[config.mk]
export PLATFORM = ihp-sg13g2
export DESIGN_NAME = ext_irq_ctrl
export DESIGN_NICKNAME = d
export VERILOG_FILES = /design/src/rtl/ext_irq_ctrl.sv
export SDC_FILE = /design/constraint.sdc
export NUM_CORES = 1
export LEC_CHECK = 0
export ABC_AREA = 1
export BUFFER_PORTS_ARGS = -buffer_cell sg13g2_buf_2
export CAP_MARGIN = 10
export CORE_AREA = 35 35 98 101
export DETAILED_ROUTE_END_ITERATION = 8
export DIE_AREA = 0 0 133 136
export PLACE_DENSITY = 0.65
export SETUP_SLACK_MARGIN = 0.2
export SYNTH_ARGS = -nofsm -noshare
export SYNTH_HDL_FRONTEND = slang
export SYNTH_SLANG_ARGS = --single-unit
export TNS_END_PERCENT = 20
[constraint.sdc]
create_clock -name clk -period 1.2 [get_ports clk]
set_clock_uncertainty 0.2 [all_clocks]
set_input_delay 0.18 -clock clk [delete_from_list [all_inputs] [get_ports clk]]
set_output_delay 0.18 -clock clk [all_outputs]
set_load 0.1 [all_outputs]
[src/rtl/ext_irq_ctrl.sv]
// ext_irq_ctrl: multi-source external interrupt controller.
// Each source is synchronised, optionally debounced, and rising-edge latched
// as pending. A fixed-priority arbiter (index 0 highest) feeds one interrupt
// line to the core, and a claim/complete handshake keeps one source in service.
// Build option: define EXT_IRQ_DEBOUNCE_EN to insert the DEB_CYCLES debounce
// filter; without it the synchronised level is used directly.
module ext_irq_ctrl #(
  parameter int unsigned NUM_SRC    = 4,
  parameter int unsigned ID_W       = 3,
  parameter int unsigned DEB_CYCLES = 16
) (
  input  logic               clk,
  input  logic               reset,
  input  logic [NUM_SRC-1:0] irq_in,
  input  logic [NUM_SRC-1:0] irq_en,
  input  logic               claim,
  output logic [ID_W-1:0]    claim_id,
  input  logic               complete,
  input  logic [ID_W-1:0]    complete_id,
  output logic               ext_irq,
  output logic [NUM_SRC-1:0] pending,
  output logic               busy
);

  typedef enum logic {IDLE, SERVICE} state_e;

  // Reject parameter sets the ID encoding or the filter cannot support.
  if (NUM_SRC < 1 || NUM_SRC > 7 || (2 ** ID_W) <= NUM_SRC || DEB_CYCLES < 2) begin : g_param_chk
    $error("ext_irq_ctrl: illegal parameter set");
  end

  logic [NUM_SRC-1:0] sync1_q, sync2_q;
  logic [NUM_SRC-1:0] stable;
  logic [NUM_SRC-1:0] stable_dly_q;
  logic [NUM_SRC-1:0] rise;

  // Two-flop synchroniser for the asynchronous board inputs.
  always_ff @(posedge clk or posedge reset) begin
    if (reset) begin
      sync1_q <= '0;
      sync2_q <= '0;
    end else begin
      sync1_q <= irq_in;
      sync2_q <= sync1_q;
    end
  end

`ifdef EXT_IRQ_DEBOUNCE_EN
  localparam int unsigned CNT_W = $clog2(DEB_CYCLES + 1);
  localparam logic [CNT_W-1:0] CNT_LAST = CNT_W'(DEB_CYCLES - 1);

  logic [NUM_SRC-1:0]            stable_q, stable_d;
  logic [NUM_SRC-1:0][CNT_W-1:0] cnt_q, cnt_d;

  // Level only follows the input after DEB_CYCLES consecutive mismatching cycles.
  always_comb begin
    stable_d = stable_q;
    cnt_d    = '0;
    for (int i = 0; i < NUM_SRC; i++) begin
      if (sync2_q[i] != stable_q[i]) begin
        if (cnt_q[i] == CNT_LAST) begin
          stable_d[i] = sync2_q[i];
        end else begin
          cnt_d[i] = cnt_q[i] + CNT_W'(1);
        end
      end
    end
  end

  // Debounce state registers.
  always_ff @(posedge clk or posedge reset) begin
    if (reset) begin
      stable_q <= '0;
      cnt_q    <= '0;
    end else begin
      stable_q <= stable_d;
      cnt_q    <= cnt_d;
    end
  end

  assign stable = stable_q;
`else
  assign stable = sync2_q;
`endif

  // Delayed copy of the filtered level for edge detection.
  always_ff @(posedge clk or posedge reset) begin
    if (reset) begin
      stable_dly_q <= '0;
    end else begin
      stable_dly_q <= stable;
    end
  end

  assign rise = stable & ~stable_dly_q;

  state_e             state_q, state_d;
  logic [ID_W-1:0]    claim_id_q, claim_id_d;
  logic [NUM_SRC-1:0] pending_q, pending_d;
  logic               ext_irq_q, ext_irq_d;
  logic               busy_q, busy_d;
  logic [NUM_SRC-1:0] req;
  logic [NUM_SRC-1:0] win_oh;
  logic [ID_W-1:0]    win_idx;
  logic               has_win;

  assign req = pending_q & irq_en;

  // Fixed-priority arbiter: lowest requesting index wins.
  always_comb begin
    has_win = 1'b0;
    win_idx = '0;
    win_oh  = '0;
    for (int i = 0; i < NUM_SRC; i++) begin
      if (req[i] && !has_win) begin
        has_win   = 1'b1;
        win_idx   = ID_W'(i);
        win_oh[i] = 1'b1;
      end
    end
  end

  // Claim/complete FSM next state and registered-output next values.
  always_comb begin
    logic [NUM_SRC-1:0] pend_clr;
    state_d    = state_q;
    claim_id_d = claim_id_q;
    ext_irq_d  = 1'b0;
    pend_clr   = '0;
    case (state_q)
      IDLE: begin
        ext_irq_d = |req;
        if (claim) begin
          if (has_win) begin
            claim_id_d = win_idx + ID_W'(1);
            pend_clr   = win_oh;
            state_d    = SERVICE;
            ext_irq_d  = 1'b0;
          end else begin
            claim_id_d = '0;
          end
        end
      end
      SERVICE: begin
        if (complete && (complete_id == claim_id_q)) begin
          state_d = IDLE;
        end
        if (claim) begin
          claim_id_d = '0;
        end
      end
    endcase
    // A new enabled edge wins over the clear from a claim on the same source.
    pending_d = (pending_q & ~pend_clr) | (rise & irq_en);
    busy_d    = (state_d == SERVICE);
  end

  // FSM state and output registers.
  always_ff @(posedge clk or posedge reset) begin
    if (reset) begin
      state_q    <= IDLE;
      claim_id_q <= '0;
      pending_q  <= '0;
      ext_irq_q  <= 1'b0;
      busy_q     <= 1'b0;
    end else begin
      state_q    <= state_d;
      claim_id_q <= claim_id_d;
      pending_q  <= pending_d;
      ext_irq_q  <= ext_irq_d;
      busy_q     <= busy_d;
    end
  end

  assign claim_id = claim_id_q;
  assign pending  = pending_q;
  assign ext_irq  = ext_irq_q;
  assign busy     = busy_q;

endmodule

==> metrics, run 1 <==
worst-path maximum fanout=5; total global-route track usage=2.14%; Skew-Pair Late Insertion Delay=0.19 ns; Die Span Y=136 um; maximum VDD drop=5.19 mV; most frequent cell after synthesis=dfrbpq_1; Finished Layout Cells=113; ANT nets after route=0; n_taps=0; Syn. warnings=1; min Tclk post-route=1.00 ns; Starting DRT DRC Count=17; DR WL/cell=24.6 um; max-slew violations=0; Syn Inst Count=66; critical path's most frequent cell=nand2_1; # IOs=24; status=completed; Syn-to-layout area delta=36.3%; TritonCTS Buffers=5; Final Hold Vio Count=0; Final HPWL DP=2.17 mm; Top FF cell, synth=dfrbpq_1; Fin Hold WS=0.00328 ns; Die ar.=18100 um2; post-synth net total=81; # placed instances=92; register area share after synthesis=72.5%; routed vias/inst=5.11; beginning of the critical path=pending[0]; global-route wire length before repair=4.02 mm; PortBufs=23; clock buffer depth=2; total congestion overflow=0; # rows=16; flops & latches, synth=21; RR Startpoint=pending[0]; Commonest cells post-synth=dfrbpq_1 (21), nand2_1 (12), o21ai_1 (8); Leak=130 nW; drt first pass iters=4; pwr dens=1070 nW/um2; Starting Density=37.3%; Synth Area per Inst=21.5 um2; RSZ-0062 raised after global routing=true; Hold Path Class=flop to flop; pin count of the biggest net entering global routing=9; CTS root buffer=buf_2; final worst setup slack=0.195 ns; Die X=133 um; Filler Cells Inserted=220; Max stage delay on crit path=0.21 ns; Synth top area share=72.5%; FMAX=995 MHz; share of layout cells above drive strength 1=34.5%; GP Congestion=0.501; crit-path cells=nand2_2 > nand3_1 > nand4_1 > nand2_1 > nand2_1; slew margin rel.=91.1%; dpl ws=0.149 ns; CTS H-tree depth=2; Mapped Area=1420 um2; Slew @ Worst Pin=0.223 ns; WL final=2.78 mm; Fin Setup TNS=0 ns; diodes inserted=0; clock tree sinks=21; CP Class=flop to flop; initial antenna violation count=0; max-fanout violation count=0; Final nets=127; Yosys cell types=13; Final period util=83.7%; CTS tree=done; Clk pin slew, worst setup/hold paths=0.06 ns; Critical-path top delay cell=dfrbpq_2; required time worst endpoint=1.08 ns; total number of vias=577; max cap viols=0; Core ar.=3800 um2; HP Start=sync1_q[2]; vias in the first global route=598; critical path arrival=0.89 ns; Worst Setup Start Kind=flop; Remaining DRCs=0; CP endpoint kind=flop; largest area contributor in the synthesized netlist=dfrbpq_1; dominant cells by area after synthesis=dfrbpq_1 (73%), nand2_1 (6.1%), o21ai_1 (5.1%); Final setup viols=0
kinds of logic after synthesis:
group,after synthesis,synth area share [%]
AND/OR/NAND/NOR,27,16.4
flip-flops,21,72.5
AO/OA/AOI/OAI,9,5.75
buffers and inverters,6,2.30
XOR/XNOR,3,3.07
worst paths after layout:
check / end / slack [ns] / depth (start not counted)
worst max-delay path: pending[3] / 0.20 / 5
worst min-delay path: stable[2] / 0.003 / 0
worst max register to register: pending[3] / 0.20 / 5
worst min register to register: stable[2] / 0.003 / 0
max in group asynchronous: stable[1] / 0.53 / 3
min in group asynchronous: sync1_q[0] / 0.19 / 3
critical path, delay by kind of cell (launching register included):
family           cells  cell delay (ns)
and+or+nand+nor      5             0.49
DFF                  1             0.21
what timing repair did:
item	4_1_cts	5_1_grt
hold buffers	11	0
endpoints found under the hold margin	11	0
setup buffers	0	2
pin swaps	0	1
endpoints found under the setup margin	8	15
resized for setup	1	2
state kept, by name, summed over array words and instances, names as in the netlist:
register      count
stable            4
ext_irq           1
pending           4
claim_id          3
stable_dly_q      4
busy              1
sync1_q           4
cell usage in the layout (no fill, tap or decap):
cell type,instances
dfrbpq_1,13
buf_2,26
buf_4,2
dfrbpq_2,8
nor2_1,2
nand2b_1,3
xnor2_1,3
nand3_1,3
nand2_2,3
nand3b_1,1
dlygate4sd3_1,11
nand4_1,3
buf_1,5
o21ai_1,8
inv_1,9
a21oi_1,1
nand2_1,11
and2_1,1
layer usage:
metal	global-route usage (%)	wire (um)	share of wire [%]	vias up
Metal1	-	-	-	326
Metal5	0	0	0	-
Metal2	4.59	1400	50	237
Metal3	3.91	1340	48	14
Metal4	0.152	47	1.7	0
where the power goes:
| part | switching [mW] | internal, mW |
|---|---|---|
| Combinational | 0.499 | 0.168 |
| Sequential | 0.0574 | 1.10 |
| Clock | 0.152 | 0.0909 |
| Total | 0.708 | 1.36 |
layout make-up:
cell class	count	area, um2	area share [%]
clock buffers	5	45.4	2.35
flip-flops and latches	21	1040	53.9
repair buffers	39	435	22.5
multi-input cells	39	361	18.7
clock inverters	3	16.3	0.844
inverters	6	32.7	1.69
through the flow:
step | power [mW] | util (%) | instance area, um2
after floorplan | 1.65 | - | 1430
after global placement | 1.79 | 43.8 | 1660
after detailed placement | 1.80 | 43.8 | 1660
after CTS | 2.06 | 50.2 | 1910
after global routing | 2.15 | 50.9 | 1930
final | 2.07 | 50.9 | 1930
Power figures use the tool's default switching activity.
==> run 2: changes to the inputs <==
PLACE_DENSITY = 0.68   (was 0.65)
clock period = 0.85 ns   (was 1.2 ns; I/O delays follow)
==> run 2 against run 1 <==
Compared with the run above:
- the flow now finishes with violations (hold timing, setup timing)
- critical path depth unchanged
- register-to-register slack got worse by 0.30 ns
- combinational power increased by 100%
- sequential power increased by 40%
- design area increased by 9.6%
- global-route usage increased by 0.15 points
- non-clock buffer count increased by 6
- final cell count increased by 5.3%
- maximum frequency increased by 5.4%
- worst hold slack got worse by 0.041 ns
- via count increased by 6.1%
- flip-flop and latch count unchanged
- critical path type unchanged
- critical endpoint is now pending[2]
- highest routed layer unchanged
==> metrics, run 2 (synthesis results as in run 1) <==
Final nets=133 (was 127); max-slew violations=0 (unchanged); CTS H-tree depth=2 (unchanged); global-route wire length before repair=4.16 mm (was 4.02 mm); CTS tree=done (unchanged); Fin Setup TNS=-0.988 ns (was 0 ns); Post-Route Utilization=55.7% (was 50.9%); PortBufs=23 (unchanged); final worst setup slack=-0.104 ns (was 0.195 ns); Final Hold Vio Count=7 (was 0); HP Start=irq_en[3] (was sync1_q[2]); CP endpoint kind=flop (unchanged); failing checks=hold timing, setup timing; Register Area=1040 um2 (unchanged); commonest non-fill, non-tap cell in the layout=buf_2 (unchanged); share of layout cells above drive strength 1=40.3% (was 34.5%); max-fanout violation count=0 (unchanged); n_taps=0 (unchanged); dpl ws=-0.111 ns (was 0.149 ns); pwr dens=1570 nW/um2 (was 1070 nW/um2); Slew @ Worst Pin=0.188 ns (was 0.223 ns); Core ar.=3800 um2 (unchanged); min Tclk post-route=0.954 ns (was 1.00 ns); Fin Hold WS=-0.0373 ns (was 0.00328 ns); diodes inserted=0 (unchanged); TritonCTS Buffers=5 (unchanged); slew margin rel.=92.5% (was 91.1%); routed vias/inst=5.14 (was 5.11); pin count of the biggest net entering global routing=9 (unchanged); Die X=133 um (unchanged); WL final=2.83 mm (was 2.78 mm); Remaining DRCs=0 (unchanged); post-route cell area=2120 um2 (was 1930 um2); Clk pin slew, worst setup/hold paths=0.07 ns (was 0.06 ns); # rows=16 (unchanged); Starting DRT DRC Count=22 (was 17); Die ar.=18100 um2 (unchanged); Final period util=112% (was 83.7%); required time worst endpoint=0.72 ns (was 1.08 ns); total congestion overflow=0 (unchanged); vias in the first global route=638 (was 598); ANT nets after route=0 (unchanged); top sig layer=Metal4 (unchanged); clock tree sinks=21 (unchanged); Placed Area=1890 um2 (was 1660 um2); Setup Buffers After CTS=0 (unchanged); Hold Path Class=input port to flop (was flop to flop); Leak=123 nW (was 130 nW); RR Startpoint=pending[0] (unchanged); Metal4 Routed Length=39 um (was 47 um); Final setup viols=17 (was 0); clock buffer depth=2 (unchanged); CTS root buffer=buf_2 (unchanged); critical path arrival=0.82 ns (was 0.89 ns); worst-path maximum fanout=5 (unchanged); Die Span Y=136 um (unchanged); # IOs=24 (unchanged); Metal3 wire len=1.36 mm (was 1.34 mm); Hold Path Depth=4 (was 0); total global-route track usage=2.29% (was 2.14%); Syn-to-layout area delta=49.4% (was 36.3%); GP Congestion=0.508 (was 0.501); FMAX=1050 MHz (was 995 MHz); drt first pass iters=4 (unchanged); area of the multi-input gates=361 um2 (unchanged); maximum VDD drop=8.16 mV (was 5.19 mV); Worst Setup Start Kind=flop (unchanged); worst reg-to-reg setup slack=-0.10 ns (was 0.20 ns); DR WL/cell=23.7 um (was 24.6 um); total number of vias=612 (was 577); Final HPWL DP=2.34 mm (was 2.17 mm); worst reg-to-reg path cell count=5 (unchanged); routed length on Metal2=1.42 mm (was 1.40 mm); initial antenna violation count=0 (unchanged); max cap viols=0 (unchanged); most frequent cells in the layout=buf_2 (25), dfrbpq_1 (13), nand2_1 (12), inv_1 (9), buf_1 (9) (was buf_2 (26), dfrbpq_1 (13), nand2_1 (11), dlygate4sd3_1 (11), inv_1 (9)); CP Class=flop to flop (unchanged); Filler Cells Inserted=210 (was 220); Hold Crit Endpoint=pending[3] (was stable[2]); reg2reg end=pending[2] (was pending[3]); Starting Density=37.3% (unchanged); RSZ-0062 raised after global routing=true (unchanged); Skew-Pair Late Insertion Delay=0.20 ns (was 0.19 ns); status=finished, violations left (was completed)
## run 2: layout make-up
| class | count | share of cell area, % |
|---|---|---|
| Timing Repair Buffer | 45 | 29.3 |
| Clock inverter | 3 | 0.771 |
| Multi-Input combinational cell | 39 | 17.0 |
| Sequential cell | 21 | 49.2 |
| Inverter | 6 | 1.54 |
| Clock buffer | 5 | 2.14 |
## run 2: repair_timing
action,in CTS,in global routing
pin swaps,2,0
hold endpoints to repair,12,14
setup endpoints to repair,18,18
resized for setup,17,2
## run 2: power by group
part	internal, mW	total (mW)	switching [mW]
sequential	1.55	1.62	0.0711
clock	0.128	0.341	0.213
combinational	0.574	1.35	0.777
total	2.26	3.32	1.06
## run 2: stage by stage
step / hold WS (ns) / power (mW) / cells
6_report: -0.0373 / 3.32 / 119
5_1_grt: -0.0484 / 3.45 / 119
3_3_place_gp: -0.0145 / 2.81 / 107
4_1_cts: -0.196 / 3.30 / 115
3_5_place_dp: -0.0144 / 2.83 / 107
2_1_floorplan: -0.0403 / 2.33 / 66
## run 2: worst max-delay path by stage
stage,from,to,slack [ns],depth (start not counted)
after global routing,pending[0],pending[2],-0.16,5
after floorplan,pending[0],pending[3],-0.25,5
after detailed placement,irq_en[0],claim_id[0],-0.11,6
after CTS,pending[0],pending[2],-0.10,5
after global placement,irq_en[0],claim_id[0],-0.06,6
final,pending[0],pending[2],-0.10,5
## run 2: per-layer routing
metal	up-vias	global-route usage, %
Metal5	-	0
Metal4	0	0
Metal3	7	4.10
Metal2	267	5.17
Metal1	338	-
## run 2: worst max-delay path, stage by stage (launching register included)
cell	delay (ns)
dfrbpq_2	0.20
nand2_2	0.04
nand3_1	0.17
nand2_1	0.09
o21ai_1	0.07
o21ai_1	0.04
==> run 3: changes to the inputs <==
CTS_BUF_LIST = sg13g2_buf_4 sg13g2_buf_8 sg13g2_buf_16   (was unset)
SLEW_MARGIN = 20   (was unset)
==> run 3 against run 2 <==
Compared with the run above:
- the run still ends with hold timing, setup timing unresolved
- sequential power about the same
- routed wire length unchanged
- final cell count decreased by 3.4%
- sequential share of layout area up 0.86 points
- critical path type unchanged
- critical endpoint is now claim_id[0]
==> metrics, run 3 (synthesis results as in run 1) <==
global-route wire length before repair=4.18 mm (was 4.16 mm); n_taps=0 (unchanged); PortBufs=23 (unchanged); Final setup viols=13 (was 17); Top Usage Layer GRT=Metal2 (unchanged); final worst setup slack=-0.0981 ns (was -0.104 ns); clock tree sinks=21 (unchanged); Fin Hold WS=-0.179 ns (was -0.0373 ns); Final HPWL DP=2.34 mm (unchanged); routed vias/inst=5.08 (was 5.14); Starting Density=37.3% (unchanged); TritonCTS Buffers=5 (unchanged); CP endpoint kind=flop (unchanged); RSZ-0062 raised after global routing=true (unchanged); min Tclk post-route=0.948 ns (was 0.954 ns); maximum VDD drop=9.70 mV (was 8.16 mV); total global-route track usage=2.33% (was 2.29%); clock buffer depth=2 (unchanged); worst reg-to-reg setup slack=-0.1 ns (was -0.10 ns); CTS H-tree depth=2 (unchanged); max-slew violations=0 (unchanged); Filler Cells Inserted=212 (was 210); CP Class=flop to flop (unchanged); diodes inserted=0 (unchanged); pin count of the biggest net entering global routing=9 (unchanged); FMAX=1050 MHz (about the same); Critical-path top delay cell=dfrbpq_2 (unchanged); Final Hold Vio Count=11 (was 7); beginning of the critical path=pending[0] (unchanged); slew margin rel.=92.5% (about the same); # rows=16 (unchanged); commonest non-fill, non-tap cell in the layout=buf_2 (unchanged); status=finished, violations left (unchanged); Skew-Pair Late Insertion Delay=0.19 ns (was 0.20 ns); Metal2 GRT Util=5.17% (unchanged); CP bufs+invs=0 (unchanged); pwr dens=1640 nW/um2 (was 1570 nW/um2); CTS tree=done (unchanged); critical path arrival=0.83 ns (was 0.82 ns); failing checks=hold timing, setup timing (unchanged); Die ar.=18100 um2 (unchanged); Die X=133 um (unchanged); Final nets=129 (was 133); Hold Path Class=input port to flop (unchanged); vias in the first global route=629 (was 638); Starting DRT DRC Count=24 (was 22); most frequent cells in the layout=buf_2 (20), dfrbpq_1 (13), nand2_1 (12), buf_1 (9) (was buf_2 (25), dfrbpq_1 (13), nand2_1 (12), inv_1 (9), buf_1 (9)); total number of vias=584 (was 612); Metal3 Use GR=4.24% (was 4.10%); instance count on the critical path=5 (unchanged); worst reg-to-reg path cell count=5 (unchanged); Max stage delay on crit path=0.19 ns (was 0.20 ns); Remaining DRCs=0 (unchanged); CTS root buffer=buf_4 (was buf_2); max cap viols=0 (unchanged); Slew @ Worst Pin=0.188 ns (about the same); share of layout cells above drive strength 1=42.6% (was 40.3%); # IOs=24 (unchanged); required time worst endpoint=0.73 ns (was 0.72 ns); Clk pin slew, worst setup/hold paths=0.04 ns (was 0.07 ns); Final period util=112% (about the same); Core ar.=3800 um2 (unchanged); DR WL/cell=24.6 um (was 23.7 um); max-fanout violation count=0 (unchanged); Syn-to-layout area delta=46.8% (was 49.4%); ANT nets after route=0 (unchanged); GP Congestion=0.508 (unchanged); worst-path maximum fanout=5 (unchanged); RR Startpoint=pending[0] (unchanged); Die Span Y=136 um (unchanged); total power=3.42 mW (was 3.32 mW); Metal4 GRT Util=0% (unchanged); WL final=2.83 mm (unchanged); CP Capture Point=claim_id[0] (was pending[2]); total congestion overflow=0 (unchanged); drt first pass iters=4 (unchanged); Leak=125 nW (was 123 nW); reg2reg end=claim_id[0] (was pending[2]); cell family with most CP delay=simple AND/OR/NAND/NOR gates (unchanged); crit-path cells=nand2_2 > nand3_1 > nand2_1 > nand2b_1 > o21ai_1 (was nand2_2 > nand3_1 > nand2_1 > o21ai_1 > o21ai_1); initial antenna violation count=0 (unchanged); Worst Setup Start Kind=flop (unchanged)
-- run 3: cell types whose count changed in the layout (fill, tap and decap cells not counted), sizes merged --
cell	before	now
dlygate4sd3	4	0
-- run 3: per-stage QoR --
step	utilization, %	instances	TNS (ns)	cell area [um2]	worst slack [ns]
after global placement	49.7	107	-0.306	1890	-0.0615
after global routing	54.8	115	-1.48	2080	-0.146
after floorplan	-	66	-2.44	1430	-0.247
final	54.8	115	-0.761	2080	-0.0981
after CTS	54.2	115	-0.926	2060	-0.0929
after detailed placement	49.7	107	-0.571	1890	-0.111
-- run 3: worst min-delay path by stage --
| stage | slack [ns] | cells past startpoint | from | end |
|---|---|---|---|---|
| floorplan | -0.04 | 0 | irq_in[0] | sync1_q[0] |
| global placement | -0.01 | 0 | sync1_q[3] | stable[3] |
| detailed placement | -0.01 | 0 | sync1_q[0] | stable[0] |
| CTS | -0.19 | 1 | irq_in[1] | sync1_q[1] |
| global route | -0.20 | 1 | irq_in[1] | sync1_q[1] |
| finish | -0.18 | 1 | irq_in[1] | sync1_q[1] |
-- run 3: power by group --
part | internal, mW | switching [mW]
registers | 1.56 | 0.0731
clock network | 0.227 | 0.222
logic | 0.566 | 0.776
-- run 3: what timing repair did --
item                       4_1_cts  5_1_grt
setup buffers                    0        0
gates resized for setup         17        3
hold endpoints to repair        13        8
pin swaps                        2        0
setup endpoints to repair       18       18
-- run 3: cell type report --
cell class                      instances  area, um2  area share (%)
Inverter                                6       34.5            1.66
Clock inverter                          3       16.3           0.784
Clock buffer                            5       72.6            3.48
Multi-Input combinational cell         39        361            17.3
Timing Repair Buffer                   41        555            26.7
Sequential cell                        21       1040            50.1
-- run 3: routing by layer --
metal   up-vias  wire [um]
Metal5        -          0
Metal4        0         28
Metal3        2       1370
Metal2      252       1420
Metal1      330          -
